### config.mk
export PLATFORM = asap7
export DESIGN_NAME = deadtime_generator_array
export DESIGN_NICKNAME = d
export VERILOG_FILES = /design/src/rtl/deadtime_generator_pkg.sv /design/src/rtl/deadtime_generator_array.sv /design/src/rtl/deadtime_generator_counter.sv /design/src/rtl/deadtime_generator.sv
export SDC_FILE = /design/constraint.sdc
export NUM_CORES = 1
export LEC_CHECK = 0
export ABC_AREA = 1
export BUFFER_PORTS_ARGS = -buffer_cell BUFx2_ASAP7_75t_R
export CAP_MARGIN = 40
export CELL_PAD_IN_SITES_DETAIL_PLACEMENT = 1
export CELL_PAD_IN_SITES_GLOBAL_PLACEMENT = 2
export CORE_ASPECT_RATIO = 1.1
export CORE_MARGIN = 2
export CORE_UTILIZATION = 42
export CORNER = BC
export CTS_CLUSTER_SIZE = 30
export DETAILED_ROUTE_END_ITERATION = 8
export MAX_ROUTING_LAYER = M5
export PLACE_DENSITY = 0.81
export SLEW_MARGIN = 20
export SYNTH_ARGS = -nofsm -noshare
export SYNTH_HDL_FRONTEND = slang
export SYNTH_SLANG_ARGS = --single-unit
### constraint.sdc
# times in ps, capacitances in fF
create_clock -name i_clk -period 195 [get_ports i_clk]
set_input_delay 9.75 -clock i_clk [delete_from_list [all_inputs] [get_ports i_clk]]
set_output_delay 9.75 -clock i_clk [all_outputs]
set_load 3 [all_outputs]
### src/rtl/deadtime_generator_pkg.sv
// Shared definitions for the bridge-leg dead-time blocks: FSM state encoding
// and the default dead-time configuration reused by every leg.
package deadtime_generator_pkg;

  typedef enum logic [1:0] {
    ST_SAFE = 2'd0,
    ST_DT   = 2'd1,
    ST_HIGH = 2'd2,
    ST_LOW  = 2'd3
  } dt_state_e;

  localparam int DEADTIME_DEFAULT = 10;
  localparam int DT_W_DEFAULT     = 8;

endpackage

### src/rtl/deadtime_generator_array.sv
// N independent bridge legs, one per regularized command bit.
// With DEADTIME_PROG_EN all legs share one runtime i_deadtime.
module deadtime_generator_array
  import deadtime_generator_pkg::*;
#(
  parameter int N        = 3,
  parameter int DEADTIME = DEADTIME_DEFAULT,
  parameter int DT_W     = DT_W_DEFAULT
) (
  input  logic            i_clk,
  input  logic            i_reset,
  input  logic            i_enable,
  input  logic [N-1:0]    i_signal,
`ifdef DEADTIME_PROG_EN
  input  logic [DT_W-1:0] i_deadtime,
`endif
  output logic [N-1:0]    o_high,
  output logic [N-1:0]    o_low,
  output logic [N-1:0]    o_busy
);

  for (genvar gi = 0; gi < N; gi++) begin : g_leg
    deadtime_generator #(
      .DEADTIME (DEADTIME),
      .DT_W     (DT_W)
    ) u_leg (
      .i_clk      (i_clk),
      .i_reset    (i_reset),
      .i_enable   (i_enable),
      .i_signal   (i_signal[gi]),
`ifdef DEADTIME_PROG_EN
      .i_deadtime (i_deadtime),
`endif
      .o_high     (o_high[gi]),
      .o_low      (o_low[gi]),
      .o_busy     (o_busy[gi])
    );
  end

endmodule

### src/rtl/deadtime_generator_counter.sv
// Dead-time interval counter: load to 1 with a latched length, increment while
// active, saturate at all-ones, flag when the latched length is reached.
module deadtime_counter #(
  parameter int DT_W = 8
) (
  input  logic            i_clk,
  input  logic            i_reset,
  input  logic            i_load,
  input  logic            i_inc,
  input  logic [DT_W-1:0] i_len,
  output logic            o_done
);

  localparam logic [DT_W-1:0] CNT_ONE = DT_W'(1);
  localparam logic [DT_W-1:0] CNT_MAX = '1;

  logic [DT_W-1:0] count_reg;
  logic [DT_W-1:0] len_reg;

  always_ff @(posedge i_clk or posedge i_reset) begin
    if (i_reset) begin
      count_reg <= '0;
      len_reg   <= CNT_ONE;
    end else if (i_load) begin
      count_reg <= CNT_ONE;
      // A zero length would never terminate, so it is promoted to one cycle
      len_reg   <= (i_len == '0) ? CNT_ONE : i_len;
    end else if (i_inc && (count_reg != CNT_MAX)) begin
      count_reg <= count_reg + CNT_ONE;
    end
  end

  assign o_done = (count_reg == len_reg);

endmodule

### src/rtl/deadtime_generator.sv
// Complementary half-bridge gate driver with guaranteed dead time.
// Optional DEADTIME_PROG_EN adds the runtime i_deadtime input.
module deadtime_generator
  import deadtime_generator_pkg::*;
#(
  parameter int DEADTIME = DEADTIME_DEFAULT,
  parameter int DT_W     = DT_W_DEFAULT
) (
  input  logic            i_clk,
  input  logic            i_reset,
  input  logic            i_enable,
  input  logic            i_signal,
`ifdef DEADTIME_PROG_EN
  input  logic [DT_W-1:0] i_deadtime,
`endif
  output logic            o_high,
  output logic            o_low,
  output logic            o_busy
);

  dt_state_e       state_reg, state_next;
  logic            target_reg, target_next;
  logic            cnt_load;
  logic            cnt_done;
  logic [DT_W-1:0] dt_len;
  logic            high_reg, low_reg, busy_reg;

`ifdef DEADTIME_PROG_EN
  assign dt_len = i_deadtime;
`else
  assign dt_len = DT_W'(DEADTIME);
  if ((DEADTIME < 1) || (DEADTIME > (2**DT_W) - 1)) begin : g_bad_deadtime
    $error("deadtime_generator: DEADTIME outside 1..2**DT_W-1");
  end
`endif

  deadtime_counter #(.DT_W(DT_W)) u_counter (
    .i_clk   (i_clk),
    .i_reset (i_reset),
    .i_load  (cnt_load),
    .i_inc   (state_reg == ST_DT),
    .i_len   (dt_len),
    .o_done  (cnt_done)
  );

  always_ff @(posedge i_clk or posedge i_reset) begin
    if (i_reset) begin
      state_reg  <= ST_SAFE;
      target_reg <= 1'b0;
      high_reg   <= 1'b0;
      low_reg    <= 1'b0;
      busy_reg   <= 1'b0;
    end else begin
      state_reg  <= state_next;
      target_reg <= target_next;
      // Outputs decode the next state so they change on the same edge as the FSM
      high_reg   <= (state_next == ST_HIGH);
      low_reg    <= (state_next == ST_LOW);
      busy_reg   <= (state_next == ST_DT);
    end
  end

  always_comb begin
    state_next  = state_reg;
    target_next = target_reg;
    cnt_load    = 1'b0;
    if (!i_enable) begin
      state_next = ST_SAFE;
    end else begin
      case (state_reg)
        ST_SAFE: begin
          state_next  = ST_DT;
          target_next = i_signal;
          cnt_load    = 1'b1;
        end
        ST_DT: begin
          // A changed command restarts the whole interval toward the new side
          if (i_signal != target_reg) begin
            target_next = i_signal;
            cnt_load    = 1'b1;
          end else if (cnt_done) begin
            state_next = target_reg ? ST_HIGH : ST_LOW;
          end
        end
        ST_HIGH: begin
          if (!i_signal) begin
            state_next  = ST_DT;
            target_next = 1'b0;
            cnt_load    = 1'b1;
          end
        end
        ST_LOW: begin
          if (i_signal) begin
            state_next  = ST_DT;
            target_next = 1'b1;
            cnt_load    = 1'b1;
          end
        end
        default: state_next = ST_SAFE;
      endcase
    end
  end

  assign o_high = high_reg;
  assign o_low  = low_reg;
  assign o_busy = busy_reg;

endmodule
### asap7_excerpts/config.mk
# Some lines of asap7/config.mk
# A value set with ?= is a default, which the design's own settings replace.
export DONT_USE_CELLS          = *x1p*_ASAP7* *xp*_ASAP7*
export DONT_USE_CELLS          += SDF* ICG*
export IO_PLACER_H             ?= M4
export IO_PLACER_V             ?= M5
export PLACE_DENSITY ?= 0.60
export MIN_ROUTING_LAYER       ?= M2
export MIN_CLK_ROUTING_LAYER   ?= M4
export MAX_ROUTING_LAYER       ?= M7
### asap7_excerpts/tech.lef
# Some lines of asap7/lef/asap7_tech_1x_201209.lef
LAYER M1
  TYPE ROUTING ;
  DIRECTION VERTICAL ;
  PITCH 0.036 ;
  WIDTH 0.018 ;
END M1
LAYER M2
  TYPE ROUTING ;
  DIRECTION HORIZONTAL ;
  WIDTH 0.018 ;
  PITCH 0.045 0.036 ;
END M2
LAYER M3
  TYPE ROUTING ;
  DIRECTION VERTICAL ;
  PITCH 0.036 ;
  WIDTH 0.018 ;
END M3
LAYER M4
  TYPE ROUTING ;
  DIRECTION HORIZONTAL ;
  PITCH 0.048 ;
  WIDTH 0.024 ;
END M4
LAYER M5
  TYPE ROUTING ;
  DIRECTION VERTICAL ;
  PITCH 0.048 ;
  WIDTH 0.024 ;
END M5
LAYER M6
  TYPE ROUTING ;
  DIRECTION HORIZONTAL ;
  PITCH 0.064 ;
  WIDTH 0.032 ;
END M6
LAYER M7
  TYPE ROUTING ;
  DIRECTION VERTICAL ;
  PITCH 0.064 ;
  WIDTH 0.032 ;
  TYPE ROUTING ;
  DIRECTION VERTICAL ;
END M7
# Some lines of asap7/lef/asap7sc7p5t_28_R_1x_220121a.lef
SITE asap7sc7p5t
  CLASS CORE ;
  SIZE 0.054 BY 0.270 ;
END asap7sc7p5t
### asap7_excerpts/setRC.tcl
# Some lines of asap7/setRC.tcl
# Resistance in kohm and capacitance in fF, per um of wire. Final timing uses extracted values instead.
set_layer_rc -layer M2 -resistance 4.62311E-02 -capacitance 1.84542E-01
set_layer_rc -layer M3 -resistance 3.63251E-02 -capacitance 1.53955E-01
set_layer_rc -layer M4 -resistance 2.03083E-02 -capacitance 1.89434E-01
set_layer_rc -layer M5 -resistance 1.93005E-02 -capacitance 1.71593E-01
set_layer_rc -layer M6 -resistance 1.18619E-02 -capacitance 1.76146E-01
set_layer_rc -layer M7 -resistance 1.25311E-02 -capacitance 1.47030E-01
set_wire_rc -signal -resistance 3.23151E-02 -capacitance 1.73323E-01
set_wire_rc -clock -resistance 5.13971E-02 -capacitance 1.44549E-01
### asap7_excerpts/cells.lib
/* Excerpt of the cell library that the flow read, with its values unchanged. Cells: for some kinds
   of gate, the type with the most total area after synthesis of the first run. It also covers part
   of the worst setup path after synthesis of the first run. Delay tables are given for some arcs of
   that path, cut to the rows and columns near its slews and loads. All files have the units and
   conditions of the first. Everything else is left out. */
/* asap7/lib/NLDM/asap7sc7p5t_AO_RVT_FF_nldm_211120.lib.gz */
library (asap7sc7p5t_AO_RVT_FF_nldm_211120) {
  delay_model : table_lookup;
  capacitive_load_unit (1,ff);
  leakage_power_unit : "1pW";
  time_unit : "1ps";
  voltage_unit : "1V";
  nom_temperature : 0;
  nom_voltage : 0.77;
  operating_conditions (PVT_0P77V_0C) {
    process : 1;
    temperature : 0;
    voltage : 0.77;
  }
  lu_table_template (delay_template_7x7_x1) {
    variable_1 : input_net_transition;
    variable_2 : total_output_net_capacitance;
  }
  cell (AOI21x1_ASAP7_75t_R) {
    area : 0.11664;
    pin (Y) {
      direction : output;
      function : "(!A1 * !B) + (!A2 * !B)";
      timing () {
        related_pin : "A2";
        timing_sense : negative_unate;
        timing_type : combinational;
        cell_rise (delay_template_7x7_x1) {
          index_1 ("20, 40");
          index_2 ("2.88, 5.76, 11.52");
          values ( \
            "16.7629, 24.143, 38.7732", \
            "20.4805, 28.7235, 43.594" \
          );
        }
      }
    }
    pin (A1) {
      direction : input;
      capacitance : 1.23979;
      rise_capacitance : 1.22328;
      fall_capacitance : 1.23979;
    }
    pin (A2) {
      direction : input;
      capacitance : 1.08977;
      rise_capacitance : 1.08884;
      fall_capacitance : 1.08977;
    }
    pin (B) {
      direction : input;
      capacitance : 1.24162;
      rise_capacitance : 1.24162;
      fall_capacitance : 1.23913;
    }
  }
}
/* asap7/lib/NLDM/asap7sc7p5t_OA_RVT_FF_nldm_211120.lib.gz */
library (asap7sc7p5t_OA_RVT_FF_nldm_211120) {
  lu_table_template (delay_template_7x7_x1) {
    variable_1 : input_net_transition;
    variable_2 : total_output_net_capacitance;
  }
  cell (OAI21x1_ASAP7_75t_R) {
    area : 0.11664;
    pin (Y) {
      direction : output;
      function : "(!A1 * !A2) + (!B)";
      timing () {
        related_pin : "A1";
        timing_sense : negative_unate;
        timing_type : combinational;
        cell_rise (delay_template_7x7_x1) {
          index_1 ("5, 10, 20, 40");
          index_2 ("0.72, 1.44, 2.88");
          values ( \
            "7.6241, 9.54004, 13.247", \
            "9.12952, 11.0154, 14.7337", \
            "11.6419, 13.9745, 17.9575", \
            "15.0582, 18.0923, 23.2044" \
          );
        }
      }
    }
    pin (A1) {
      direction : input;
      capacitance : 1.23921;
      rise_capacitance : 1.23921;
      fall_capacitance : 1.22492;
    }
    pin (A2) {
      direction : input;
      capacitance : 1.07892;
      rise_capacitance : 1.07761;
      fall_capacitance : 1.07892;
    }
    pin (B) {
      direction : input;
      capacitance : 1.37889;
      rise_capacitance : 1.37827;
      fall_capacitance : 1.37889;
    }
  }
}
/* asap7/lib/NLDM/asap7sc7p5t_SIMPLE_RVT_FF_nldm_211120.lib.gz */
library (asap7sc7p5t_SIMPLE_RVT_FF_nldm_250407) {
  lu_table_template (delay_template_7x7) {
    variable_1 : input_net_transition;
    variable_2 : total_output_net_capacitance;
  }
  cell (NAND2x1_ASAP7_75t_R) {
    area : 0.08748;
    cell_leakage_power : 73.0228;
    leakage_power () {
      value : 73.0228;
    }
    pin (Y) {
      direction : output;
      function : "(!A) + (!B)";
    }
    pin (A) {
      direction : input;
      capacitance : 1.07898;
      rise_capacitance : 1.07898;
      fall_capacitance : 1.04531;
    }
    pin (B) {
      direction : input;
      capacitance : 1.08055;
      rise_capacitance : 1.07894;
      fall_capacitance : 1.08055;
    }
  }
  cell (NAND3x1_ASAP7_75t_R) {
    area : 0.16038;
    pin (Y) {
      direction : output;
      function : "(!A) + (!B) + (!C)";
      timing () {
        related_pin : "A";
        timing_sense : negative_unate;
        timing_type : combinational;
        cell_rise (delay_template_7x7) {
          index_1 ("10, 20, 40");
          index_2 ("1.44, 2.88, 5.76");
          values ( \
            "10.8343, 14.9172, 22.7867", \
            "13.8669, 18.2093, 26.0992", \
            "18.2424, 23.8799, 32.908" \
          );
        }
      }
    }
    pin (A) {
      direction : input;
      capacitance : 1.42068;
      rise_capacitance : 1.41627;
      fall_capacitance : 1.42068;
    }
    pin (B) {
      direction : input;
      capacitance : 1.38196;
      rise_capacitance : 1.38196;
      fall_capacitance : 1.33708;
    }
    pin (C) {
      direction : input;
      capacitance : 1.33341;
      rise_capacitance : 1.33341;
      fall_capacitance : 1.28371;
    }
  }
  cell (NOR2x1_ASAP7_75t_R) {
    area : 0.08748;
    cell_leakage_power : 45.8729;
    leakage_power () {
      value : 45.8729;
    }
    pin (Y) {
      direction : output;
      function : "(!A * !B)";
      timing () {
        related_pin : "B";
        timing_sense : negative_unate;
        timing_type : combinational;
        cell_fall (delay_template_7x7) {
          index_1 ("40, 80, 160");
          index_2 ("0.72, 1.44");
          values ( \
            "11.1162, 14.5169", \
            "14.1667, 18.6409", \
            "18.2503, 24.149" \
          );
        }
      }
    }
    pin (A) {
      direction : input;
      capacitance : 1.08944;
      rise_capacitance : 1.05275;
      fall_capacitance : 1.08944;
    }
    pin (B) {
      direction : input;
      capacitance : 1.10419;
      rise_capacitance : 1.10419;
      fall_capacitance : 1.10223;
    }
  }
  cell (NOR3x1_ASAP7_75t_R) {
    area : 0.16038;
    pin (Y) {
      direction : output;
      function : "(!A * !B * !C)";
      timing () {
        related_pin : "A";
        timing_sense : negative_unate;
        timing_type : combinational;
        cell_fall (delay_template_7x7) {
          index_1 ("20, 40");
          index_2 ("1.44, 2.88");
          values ( \
            "12.4951, 16.6124", \
            "15.8204, 21.1635" \
          );
        }
      }
    }
    pin (A) {
      direction : input;
      capacitance : 1.43523;
      rise_capacitance : 1.43523;
      fall_capacitance : 1.43052;
    }
    pin (B) {
      direction : input;
      capacitance : 1.39649;
      rise_capacitance : 1.34722;
      fall_capacitance : 1.39649;
    }
    pin (C) {
      direction : input;
      capacitance : 1.3572;
      rise_capacitance : 1.30257;
      fall_capacitance : 1.3572;
    }
  }
  cell (XOR2x2_ASAP7_75t_R) {
    area : 0.16038;
    cell_leakage_power : 157.72;
    leakage_power () {
      value : 157.72;
    }
    pin (Y) {
      direction : output;
      function : "(A * !B) + (!A * B)";
    }
    pin (A) {
      direction : input;
      capacitance : 0.995826;
      rise_capacitance : 0.918719;
      fall_capacitance : 0.995826;
    }
    pin (B) {
      direction : input;
      capacitance : 1.08174;
      rise_capacitance : 1.08174;
      fall_capacitance : 1.0752;
    }
  }
}
/* asap7/lib/NLDM/asap7sc7p5t_SEQ_RVT_FF_nldm_220123.lib */
library (asap7sc7p5t_SEQ_RVT_FF_nldm_220123) {
  lu_table_template (delay_template_7x7) {
    variable_1 : input_net_transition;
    variable_2 : total_output_net_capacitance;
  }
  cell (DFFASRHQNx1_ASAP7_75t_R) {
    area : 0.37908;
    leakage_power () {
      value : 190.671;
    }
    pin (QN) {
      direction : output;
      function : "IQN";
      timing () {
        related_pin : "CLK";
        timing_sense : non_unate;
        timing_type : rising_edge;
        cell_rise (delay_template_7x7) {
          index_1 ("5, 10");
          index_2 ("5.76, 11.52, 23.04");
          values ( \
            "55.9834, 72.4464, 103.23", \
            "57.5094, 74.0094, 104.727" \
          );
        }
      }
    }
    pin (CLK) {
      direction : input;
      capacitance : 0.503152;
      rise_capacitance : 0.503152;
      fall_capacitance : 0.502958;
    }
    pin (D) {
      direction : input;
      capacitance : 0.623429;
      rise_capacitance : 0.623429;
      fall_capacitance : 0.620511;
    }
    pin (RESETN) {
      direction : input;
      capacitance : 0.802909;
      rise_capacitance : 0.802909;
      fall_capacitance : 0.800303;
    }
    pin (SETN) {
      direction : input;
      capacitance : 1.16446;
      rise_capacitance : 1.16211;
      fall_capacitance : 1.16446;
    }
    ff (IQN,IQNN) {
      clear : "!SETN";
      clocked_on : "CLK";
      next_state : "!D";
      preset : "!RESETN";
    }
  }
}
---- After elaboration in Yosys (flattened, before gate mapping) ----
Cells that the tools add are included.
storage, ports and cells
  flip-flop bits (word level) ............. 48
  input port bits ......................... 6
  output and inout port bits .............. 9
  logic and storage cells ................. 126
cells by class
  eq/ne operators ......................... 36
  multiplexer cells ....................... 54
  add/sub/neg operators ................... 3
  reduce and logical (&&, ||, !) cells .... 12
operators with widths
  kind                 number
  $mux 8               6
  $mux 2               15
  $add 8x1->8 const B  3
  $eq 2x2->1 const B   12
  $eq 8x4->1           3
  $mux 1               24
  $ne 8x8->1 const B   3
  $pmux 1 s4           6
  $pmux 2 s4           3
  $eq 2x1->1 const B   6
  $ne 2x2->1 const B   6
  $reduce_and 4->1     3
  $logic_not 2->1      3
  $ne 2x1->1 const B   3
  $reduce_bool 2->1    3
  $logic_and 1x1->1    3
  $ne 1x1->1           3

---- Longest topological paths before layout ----
Gate-level depths: netlist of the first run.
  word-level depth ........................ 6
  gate-level depth with buffers ........... 9
  depth with buffers taken out ............ 9

---- Modules after synthesis ----
Synthesis of the first run repeated with hierarchy kept, for this count alone.
unflattened totals
  cells, all modules ...................... 435
  area total of the unflattened synthesis .. 62.330 µm²
modules (own cells, without submodules)
  module              area each (µm²)  cells each  seq. area each (µm²)  instances
  deadtime_counter    14.755           99          6.065                 3
  deadtime_generator  6.022            46          2.274                 3

---- Worst setup path before layout of the first run ----
OpenSTA, ideal clock, no wires.
  path type ............................... register to register
  start point ............................. reg g_leg[0].u_leg.u_counter.count_reg[0]
  end point ............................... reg g_leg[0].u_leg.u_counter.count_reg[0]
  data required time ...................... 179.9 ps
  library setup time ...................... 15.1 ps
  buffers on the path ..................... 0
  cell stages (with the launch flop) ...... 7
  period minus slack after synthesis ...... 176.5 ps
  slack ................................... 18.5 ps
  arrival time ............................ 161.4 ps
  path through ............................ DFFASRHQNx1 > NOR2x2 > NAND3x1 > NOR3x1 > AOI21x1 > NOR2x1 > OAI21x1
on the way
  longest elaborated chain between the ends .. 3
  elaborated cells between the ends (all ways) .. 6
  classes of those cells .................. add/sub (1); eq/ne (1); mux (2); reduce/logical (2)
RTL lines
  item                                         RTL line                                                            RTL
  start, declared                              deadtime_generator_counter.sv:17                                    logic [DT_W-1:0] count_reg;
  start signal, assigned                       deadtime_generator_counter.sv:29                                    count_reg <= count_reg + CNT_ONE;
  $add 8x1->8 or $ne 8x8->1 (tied branches)    deadtime_generator_counter.sv:29, deadtime_generator_counter.sv:28
  $mux 8 or $logic_and 1x1->1 (tied branches)  deadtime_generator_counter.sv:28                                    end else if (i_inc && (count_reg != CNT_MAX)) begin
  $mux 8 or $reduce_bool 2->1 (tied branches)  -
Parallel ways exist; a longest one is shown, timed or not. The select of a mux whose other input is x is not followed.
A chain may end at the register's enable or synchronous reset.

---- Final worst setup path of the first run ----
  start point ............................. reg g_leg[2].u_leg.state_reg[0]
  end point ............................... reg g_leg[2].u_leg.u_counter.count_reg[6]
on the way
  longest elaborated chain between the ends .. 4
  elaborated cells between the ends (all ways) .. 9
  classes of those cells .................. eq/ne (3); mux (3); reduce/logical (3)
RTL lines
  item                                         RTL line                          RTL
  start, declared                              deadtime_generator.sv:21          dt_state_e state_reg, state_next;
  start signal, assigned                       deadtime_generator.sv:54          state_reg <= state_next;
  $eq 2x2->1 (tied with other cells)           deadtime_generator.sv:70          case (state_reg)
  $pmux 1 s4                                   deadtime_generator.sv:70
  $mux 1                                       deadtime_generator.sv:67          if (!i_enable) begin
  $mux 8 or $reduce_bool 2->1 (tied branches)  -
  end signal, assigned                         deadtime_generator_counter.sv:29
  end, declared                                deadtime_generator_counter.sv:17
Parallel ways exist; a longest one is shown, timed or not.

---- Use of the excerpt's cells after synthesis of the first run ----
instances and area
  cell type         number  area (µm²)
  DFFASRHQNx1       48      18.196
  NAND2x1           55      4.811
  NOR2x1            39      3.412
  XOR2x2            15      2.406
  AOI21x1           18      2.100
  OAI21x1           17      1.983
  NAND3x1           9       1.443
  NOR3x1            2       0.321
  other types (23)  130     10.673
  all cells         333     45.344

---- Cell delays on the worst setup path before layout of the first run ----
OpenSTA, ideal clock, no wires.
launch
  path type ............................... register to register
  launch clock arrival .................... 0.0 ps
arcs
  cell type    arc      edge in and out  input slew (ps)  fanout  load (fF)  arc delay (ps)
  DFFASRHQNx1  CLK->QN  rise->rise       0.0              5       6.06       55.3
  NOR2x2       B->Y     rise->fall       45.5             4       4.54       18.5
  NAND3x1      A->Y     fall->rise       22.4             3       3.46       20.5
  NOR3x1       A->Y     rise->fall       31.6             2       1.70       15.3
  AOI21x1      A2->Y    fall->rise       22.0             6       6.84       27.3
  NOR2x1       B->Y     rise->fall       45.2             1       1.22       14.0
  OAI21x1      A1->Y    fall->rise       16.2             1       0.62       10.4
at the end point
  arrival time ............................ 161.4 ps
  data required time ...................... 179.9 ps
  slack ................................... 18.5 ps

==> impl_metrics.toml, run 1 <==
[outcome]
status = "complete, no violations"

[global_routing]
first_global_vias = 2762
grt_max_degree = 17
grt_pass1_wl_um = 1310
grt.total_usage_pct = 6.17
grt_overflow = 0

[route]
firstDrtPassIters = 2
drc = 0
wl_m3_um = 387
drt_iter0_markers = 37
dr.max_layer_used = "M5"
dr_total_vias = 2723
ant_nets = 0
drt_wl_total_um = 777
via_per_inst = 5.49
wirelength_m2_um = 342
avgRoutedWirePerCell_um = 1.57
wl_m4_um = 32

[synthesis]
async_reset_ff_share_pct = 100
netlist_area_um2 = 45.3
yosysMostFrequentCell = "NAND2x1"
ys.flop_type = "DFFASRHQNx1"
ys_warn_count = 1
syn_avg_cell_area_um2 = 0.136
ys_ff_latch = 48
yosys-top-cells-count = "NAND2x1 (55), INVx1 (51), DFFASRHQNx1 (48)"
synthCells = 333
synth_top_area_share_pct = 40.1
synth_top_area_cell = "DFFASRHQNx1"
yosysUniqueCellTypes = 31
synth_area_leaders = "DFFASRHQNx1 (40%), NAND2x1 (11%), NOR2x1 (7.5%), XOR2x2 (5.3%), INVx1 (4.9%)"
yosysSeqAreaShare_pct = 40.1

[finish]
fin_cells = 496
syn_to_final_growth_pct = 16.3
design_area_um2 = 52.7
seq_area_um2 = 18.2
drive_above_1_share_pct = 24.6
fill_cells = 721
n_antenna_cell = 0
multi_input_area_um2 = 23.3
nets = 423
largest_reg_flops = 24

[clock_tree]
clk_pin_slew_ps = 36
ctsResizeCount = 0
clock_path_buffers = 2
numCtsBuffers = 5
clk_latency_ps = 45
cts_tree = "done"
cts_sinks = 48
htree_levels = 2
cts-root-buf = "BUFx2"

[floorplan]
core_area_um2 = 103
io_pins = 15
rows = 39
die_area_um2 = 207
dieHeight_um = 14.9
die_w_um = 13.9
start_util_pct = 43.8

[job]
maxCapViolCount = 0

[timing]
timing.slew.headroom_pct = 73.5
layout_setup_ws_ps = 8.90
fin_crit_ps = 186
max_freq_ghz = 5.37
timing.final.max_slew_violations = 0
hold_slack_ps = 4.95
fin_skew_ps = 4.80
hold_viol = 0
fin_crit_sh_pct = 95.4
worstMarginPinSlew_ps = 84.7
tns_ps = 0
setup_viol = 0
rsz0062_at_grt = "false"

[worst_setup_path]
worst-path-buf-inv = 2
cpLargestDelayFamily = "simple AND/OR/NAND/NOR gates"
max_stage_delay_ps = 61
crit_required_ps = 225
crit_path_top_delay_cell = "DFFASRHQNx1"
worstPathArrival_ps = 216
critPathMaxFanout = 8
start_kind = "flip-flop"
critPathCaptureType = "flip-flop"
crit_chain = "INVx1 -> AO21x1 -> AND2x2 -> NOR2x2 -> INVx4 -> NAND3x1 -> NAND2x1"
path_class = "reg2reg"

[placement]
gp_congestion = 0.579
hpwlAfterDp_um = 633
dp_slack_ps = 11.4
placedCellCount = 478
place_area_um2 = 51.3
port_buffers = 14

[pwr]
power_leakage_nw = 25.6
vdd_ir_drop_max_mv = 4.46
p_per_area_nw_per_um2 = 16200

[hold_path]
hp-class = "in2reg"
path summary, 6_finish.rpt:
path / depth (start not counted) / to / slack, ps / startpoint
max: 7 / g_leg[2].u_leg.u_counter.count_reg[6] / 9 / g_leg[2].u_leg.state_reg[0]
min: 5 / g_leg[1].u_leg.target_reg / 5 / i_signal[1]
max reg2reg: 7 / g_leg[2].u_leg.u_counter.count_reg[6] / 9 / g_leg[2].u_leg.state_reg[0]
min reg2reg: 1 / g_leg[0].u_leg.u_counter.len_reg[1] / 40 / g_leg[0].u_leg.u_counter.len_reg[1]
max in group asynchronous: 6 / g_leg[0].u_leg.u_counter.count_reg[0] / 124 / i_reset
min in group asynchronous: 5 / g_leg[2].u_leg.o_busy / 13 / i_reset
placed cells by master, fill, tap and decap left out, drive strengths merged:
| cell type | n |
|---|---|
| OR2 | 1 |
| OR4 | 1 |
| BUF | 46 |
| NAND2 | 57 |
| OA21 | 2 |
| DFFASRHQN | 48 |
| TIEHI | 48 |
| OA211 | 1 |
| OAI21 | 17 |
| AOI211 | 1 |
| AO21 | 14 |
| XNOR2 | 4 |
| NAND3 | 11 |
| AOI21 | 18 |
| AND3 | 10 |
| AND2 | 5 |
| NOR2 | 49 |
| NOR3 | 3 |
| INV | 65 |
| XOR2 | 16 |
| OA22 | 1 |
repair_timing:
item	4_1_cts	5_1_grt
setup endpoints to repair	0	2
hold endpoints to repair	22	1
hold buffers	6	1
setup buffers	0	3
logic make-up (layout without fill, tap and decap cells):
family / Yosys count / count (layout) / share of synthesized area [%]
flops: 48 / 48 / 40.1
other cells: 1 / 48 / 0.0965
xor+xnor: 20 / 20 / 7.14
simple gates: 137 / 137 / 31.1
buf+inv: 73 / 111 / 8.39
compound gates: 54 / 54 / 13.1
tightest hold or removal path: cells and delay by family:
family | cells | cell delay, ps
AOI/OAI and AO/OA | 2 | 21
buffers and inverters | 3 | 34
through the flow:
| step | power (mW) | util [%] |
|---|---|---|
| finish | 0.854 | 50.9 |
| global route | 0.887 | 50.9 |
| CTS | 0.858 | 50.6 |
| detailed placement | 0.673 | 49.6 |
| global placement | 0.669 | 49.6 |
| floorplan | 0.618 | - |
where the power goes:
group / internal (mW) / total [mW] / switching, mW
Clock: 0.0482 / 0.186 / 0.138
Combinational: 0.152 / 0.345 / 0.193
Sequential: 0.289 / 0.323 / 0.0340
Total: 0.490 / 0.854 / 0.365
final cells by class:
type	instances	share of cell area, %
inverters	62	5.56
clock buffers	5	0.691
clock inverters	3	0.525
flip-flops and latches	48	34.5
multi-input cells	211	44.2
tie cells	48	3.98
repair buffers	41	6.22
well taps	78	4.31
metal layers:
| layer | global-route usage [%] | up-vias |
|---|---|---|
| M1 | - | 1123 |
| M7 | - | - |
| M3 | 9.58 | 66 |
| M2 | 10.9 | 1523 |
| M5 | 1.19 | 0 |
| M6 | - | 0 |
| M4 | 1.31 | 11 |
Power figures use the tool's default switching activity.
==> run 2, diff against run 1 <==
==> constraint.sdc (replaced) <==
# times in ps, capacitances in fF
create_clock -name i_clk -period 195 [get_ports i_clk]
set_input_delay 0 -clock i_clk [delete_from_list [all_inputs] [get_ports i_clk]]
set_output_delay 0 -clock i_clk [all_outputs]
set_load 3 [all_outputs]
==> run 2 against run 1 <==
Compared with the run above:
- non-clock buffer count grew 8
- largest power group unchanged
- highest routed layer unchanged
- sequential power is essentially flat
- first-iteration DRC count is the same
- clock power is essentially flat
- combinational power grew 1%
- worst setup slack gained 0.82 ps
==> impl_metrics.toml, run 2 (same netlist as run 1, synthesis figures left out) <==
[outcome]
status = "complete, no violations"

[global_routing]
grt_pass1_wl_um = 1340
first_global_vias = 2832
grt_overflow = 0
grt_max_degree = 17
grt.total_usage_pct = 6.36

[placement]
port_buffers = 14
dp_slack_ps = 11.4
gp_congestion = 0.579
placedCellCount = 478
hpwlAfterDp_um = 633
place_area_um2 = 51.3

[floorplan]
dieHeight_um = 14.9
io_pins = 15
die_area_um2 = 207
rows = 39
core_area_um2 = 103
die_w_um = 13.9
start_util_pct = 43.8

[timing]
fin_skew_ps = 4.84
rsz0062_at_grt = "false"
fin_crit_ps = 185
timing.slew.headroom_pct = 79.9
layout_setup_ws_ps = 9.73
fin_crit_sh_pct = 95.0
hold_viol = 0
max_freq_ghz = 5.40
setup_viol = 0
timing.final.max_slew_violations = 0
worstMarginPinSlew_ps = 64.2
hold_slack_ps = 6.36
tns_ps = 0

[worst_setup_path]
r2r_slack_ps = 10
start_kind = "flip-flop"
crit_path_start = "g_leg[0].u_leg.state_reg[1]"
r2r_end = "g_leg[0].u_leg.u_counter.count_reg[2]"
worstPathArrival_ps = 215
rr_startpoint = "g_leg[0].u_leg.state_reg[1]"
path_class = "reg2reg"
critPathCaptureType = "flip-flop"
cp-endpoint = "g_leg[0].u_leg.u_counter.count_reg[2]"
r2r_cells = 8
critPathMaxFanout = 7
crit_required_ps = 225

[route]
avgRoutedWirePerCell_um = 1.60
ant_nets = 0
firstDrtPassIters = 2
dr_total_vias = 2789
drc = 0
wl_m4_um = 33
wl_m3_um = 406
drt_iter0_markers = 37
wirelength_m2_um = 350
drt_wl_total_um = 804
via_per_inst = 5.53

[finish]
utilization_pct = 51.5
n_antenna_cell = 0
drive_above_1_share_pct = 26.1
nets = 431
final_common_cell = "NAND2x1"
largest_reg_flops = 24
final_cell_mix = "NAND2x1 (55), INVx1 (51), DFFASRHQNx1 (48), TIEHIx1 (48), NOR2x1 (39)"
fin_cells = 504
design_area_um2 = 53.3
syn_to_final_growth_pct = 17.6

[pwr]
switchingPower_mw = 0.367
pwr-share-clk_pct = 21.7
p_int_mw = 0.492
vdd_ir_drop_max_mv = 4.50
power.total_mw = 0.859
p_per_area_nw_per_um2 = 16100
pwr-share-comb_pct = 40.7
seq_power_share_pct = 37.6
swShare_pct = 42.7
power_leakage_nw = 25.9

[clock_tree]
cts_sinks = 48
clk_latency_ps = 45
cts_tree = "done"
clock_path_buffers = 2
ctsResizeCount = 0
cts-root-buf = "BUFx2"
clk_pin_slew_ps = 37
htree_levels = 2
numCtsBuffers = 5

[hold_path]
hp-class = "in2async"

[job]
maxCapViolCount = 0
==> run 2: changes by cell type in the layout (fill, tap and decap cells not counted) <==
cell and change:
BUFx2 +8
==> run 2: power groups by stage <==
stage          sequential (mW)  clock, mW  combinational [mW]
3_5_place_dp             0.331          0               0.342
2_1_floorplan            0.341          0               0.277
3_3_place_gp             0.331          0               0.338
5_1_grt                  0.325      0.200               0.366
6_report                 0.323      0.186               0.350
4_1_cts                  0.323      0.190               0.349
==> run 2: layer usage <==
| metal | track usage, % | share of wire, % | vias to the layer above |
|---|---|---|---|
| M2 | 11.2 | 44 | 1568 |
| M3 | 9.96 | 50 | 71 |
| M4 | 1.33 | 4.1 | 11 |
| M7 | - | 0 | - |
| M1 | - | - | 1139 |
| M6 | - | 0 | 0 |
| M5 | 1.19 | 1.7 | 0 |
==> run 2: final cells by class <==
| cell class | count | area (um2) |
|---|---|---|
| clock buffers | 5 | 0.365 |
| clock inverters | 3 | 0.277 |
| fillers | 725 | 50.2 |
| inverters | 62 | 2.93 |
| multi-input cells | 211 | 23.3 |
| flip-flops and latches | 48 | 18.2 |
| well taps | 78 | 2.27 |
| tie cells | 48 | 2.10 |
| repair buffers | 49 | 3.86 |
==> run 2: repair_timing <==
| item | CTS | global route |
|---|---|---|
| setup buffers | 0 | 3 |
| endpoints found under the hold margin | 38 | 0 |
| hold buffers | 15 | 0 |
| endpoints found under the setup margin | 0 | 2 |
==> run 2: critical path, stage by stage (launching register included) <==
cell	delay (ps)
DFFASRHQNx1	56
INVx2	13
AND3x1	26
INVx2	7
OAI21x1	9
NOR2x2	20
INVx3	17
NAND3x1	10
NAND2x1	11
==> run 2: worst min-delay path by stage <==
stage                                               end  slack (ps)  depth (start not counted)
global route                      g_leg[1].u_leg.o_busy           6                          5
floorplan                     g_leg[0].u_leg.target_reg          15                          2
global placement                  g_leg[2].u_leg.o_busy          22                          2
CTS                 g_leg[1].u_leg.u_counter.len_reg[0]           4                          5
finish              g_leg[1].u_leg.u_counter.len_reg[0]           6                          5
detailed placement                g_leg[2].u_leg.o_busy          20                          2
==> run 3, diff against run 2 <==
--- a/config.mk
+++ b/config.mk
@@ -12,13 +12,16 @@
 export CELL_PAD_IN_SITES_GLOBAL_PLACEMENT = 2
 export CORE_ASPECT_RATIO = 1.1
 export CORE_MARGIN = 2
-export CORE_UTILIZATION = 42
+export CORE_UTILIZATION = 44
 export CORNER = BC
 export CTS_CLUSTER_SIZE = 30
 export DETAILED_ROUTE_END_ITERATION = 8
 export MAX_ROUTING_LAYER = M5
-export PLACE_DENSITY = 0.81
+export PLACE_DENSITY = 0.83
+export SKIP_CTS_REPAIR_TIMING = 1
 export SLEW_MARGIN = 20
 export SYNTH_ARGS = -nofsm -noshare
 export SYNTH_HDL_FRONTEND = slang
+export SYNTH_HIERARCHICAL = 1
+export SYNTH_MINIMUM_KEEP_SIZE = 0
 export SYNTH_SLANG_ARGS = --single-unit
==> run 3 against run 2 <==
Compared with the run above:
- maximum frequency shrank 2.2%
- worst hold slack worse by 3.9 ps
- final cell count rose by 38%
- clock-buffer cell count up 10
- power rose by 86%
- register-to-register slack worse by 4 ps
- largest cell class unchanged
==> impl_metrics.toml, run 3 <==
[finish]
final_common_cell = "TIEHIx1"
design_area_um2 = 75.8
n_antenna_cell = 0
nets = 607
drive_above_1_share_pct = 28.2
utilization_pct = 55.2
final_cell_mix = "TIEHIx1 (78), DFFASRHQNx1 (66), NOR2x1 (63)"
syn_to_final_growth_pct = 21.5

[hold_path]
min_path_cells = 5
whs_endpoint = "g_leg[2].u_leg/state_reg[0]"
hp-start = "i_signal[2]"
hp-class = "in2reg"

[synthesis]
ys_ff_latch = 66
async_reset_ff_share_pct = 100
synthCells = 435
ys.flop_type = "DFFASRHQNx1"
yosysUniqueCellTypes = 28
netlist_area_um2 = 62.3
synth_top_area_cell = "DFFASRHQNx1"
yosysSeqAreaShare_pct = 40.1
yosys-top-cells-count = "DFFASRHQNx1 (66), NOR2x1 (63), INVx1 (57)"
synth_top_area_share_pct = 40.1
synth_area_leaders = "DFFASRHQNx1 (40%), NOR2x1 (8.8%), OAI21x1 (7.9%), XOR2x2 (7.7%), INVx1 (4.0%)"
yosysMostFrequentCell = "DFFASRHQNx1"
syn_avg_cell_area_um2 = 0.143
ys_warn_count = 38

[global_routing]
first_global_vias = 3842
grt_max_degree = 17
grt_pass1_wl_um = 1750
grt_overflow = 0
grt.total_usage_pct = 6.96

[placement]
port_buffers = 14
place_area_um2 = 73.0
gp_congestion = 0.560
hpwlAfterDp_um = 820

[worst_setup_path]
r2r_slack_ps = 6
max_stage_delay_ps = 57
cpLargestDelayFamily = "flip-flops"
start_kind = "flip-flop"
crit_required_ps = 228
critPathMaxFanout = 14
critPathCaptureType = "flip-flop"
crit_chain = "BUFx3 -> OAI21x1 -> AOI21x1 -> AND2x2 -> BUFx6f -> NOR2x1 -> AO21x1"
path_class = "reg2reg"
r2r_cells = 7
crit_path_top_delay_cell = "DFFASRHQNx1"
r2r_end = "g_leg[0].u_leg/u_counter/len_reg[7]"
rr_startpoint = "g_leg[0].u_leg/state_reg[1]"
worst-path-buf-inv = 2
worstPathArrival_ps = 222

[clock_tree]
clk_latency_ps = 47
htree_levels = 3
cts-root-buf = "BUFx4"
clock_path_buffers = 2
clk_pin_slew_ps = 15
cts_tree = "done"
cts_sinks = 66
numCtsBuffers = 9

[floorplan]
core_area_um2 = 137
start_util_pct = 45.5
rows = 45
io_pins = 15
die_w_um = 15.3
dieHeight_um = 16.5
die_area_um2 = 253

[pwr]
power.total_mw = 1.60
power_leakage_nw = 37.1
vdd_ir_drop_max_mv = 10.6
p_per_area_nw_per_um2 = 21100

[timing]
timing.slew.headroom_pct = 83.1
setup_viol = 0
max_freq_ghz = 5.28
hold_slack_ps = 2.43
fin_crit_ps = 189
worstMarginPinSlew_ps = 54.2
rsz0062_at_grt = "false"
tns_ps = 0
fin_crit_sh_pct = 97.1
timing.final.max_slew_violations = 0
hold_viol = 0
fin_skew_ps = 2.63

[route]
dr_total_vias = 3769
wirelength_m2_um = 424
drc = 0
ant_nets = 0
avgRoutedWirePerCell_um = 1.46
wl_m3_um = 529
via_per_inst = 5.42
dr.max_layer_used = "M5"
firstDrtPassIters = 4
drt_wl_total_um = 1010
wl_m4_um = 36
drt_iter0_markers = 71

[outcome]
status = "complete, no violations"

[job]
maxCapViolCount = 0
-- run 3: cell types whose count changed after synthesis, moves of 5 or more --
cell and change:
AO21x1 +10, OAI21x1 +25, NAND2x2 +13, OR4x1 +5
XOR2x2 +15, DFFASRHQNx1 +18, AOI211x1 +8, INVx1 +6
TIEHIx1 +5, AND3x1 -7, NAND2x1 -34, NOR2x1 +24
-- run 3: worst max path at each step --
stage / depth (start not counted) / to / slack [ps] / from
after floorplan: 8 / g_leg[0].u_leg/u_counter/len_reg[1] / 6 / g_leg[0].u_leg/state_reg[1]
after global placement: 8 / g_leg[1].u_leg/o_busy / 11 / g_leg[1].u_leg/u_counter/count_reg[1]
after detailed placement: 7 / g_leg[0].u_leg/u_counter/len_reg[7] / 9 / g_leg[0].u_leg/state_reg[1]
after CTS: 7 / g_leg[0].u_leg/u_counter/len_reg[7] / 6 / g_leg[0].u_leg/state_reg[1]
after global routing: 7 / g_leg[0].u_leg/u_counter/len_reg[7] / 0.4 / g_leg[0].u_leg/state_reg[1]
final: 7 / g_leg[0].u_leg/u_counter/len_reg[7] / 6 / g_leg[0].u_leg/state_reg[1]
-- run 3: logic make-up after synthesis --
kind of cell	Yosys count	synth area share, %
compound gates	99	18.2
flops	66	40.1
xor+xnor	36	9.33
buf+inv	87	7.51
other cells	9	0.632
simple gates	138	24.1
-- run 3: report_power, final --
part / switching [mW] / internal (mW)
Clock: 0.181 / 0.212
Sequential: 0.0915 / 0.508
Combinational: 0.309 / 0.297
Total: 0.582 / 1.02
-- run 3: stage by stage --
stage | instances | setup slack [ps]
floorplan | 537 | 6.03
global placement | 667 | 11.5
detailed placement | 667 | 9.49
CTS | 683 | 5.83
global route | 696 | 0.364
finish | 696 | 5.61
-- run 3: per-layer routing --
metal | vias up | GRT usage, %
M7 | - | -
M6 | 0 | -
M5 | 0 | 1.96
M4 | 20 | 1.22
M3 | 67 | 11.2
M2 | 2116 | 11.5
M1 | 1566 | -
-- run 3: layout make-up --
cell class	instances	area, um2
Sequential cell	66	25.0
Tap cell	90	2.62
Timing Repair Buffer	62	5.25
Inverter	78	3.98
Fill cell	1014	61.4
Clock buffer	15	1.72
Multi-Input combinational cell	273	32.2
Tie cell	111	4.86
Clock inverter	1	0.0729
-- run 3: tightest hold or removal path, stage by stage --
cell,delay [ps]
BUFx2,10
BUFx2,18
XNOR2x1,10
NOR3x2,10
AOI21x1,11
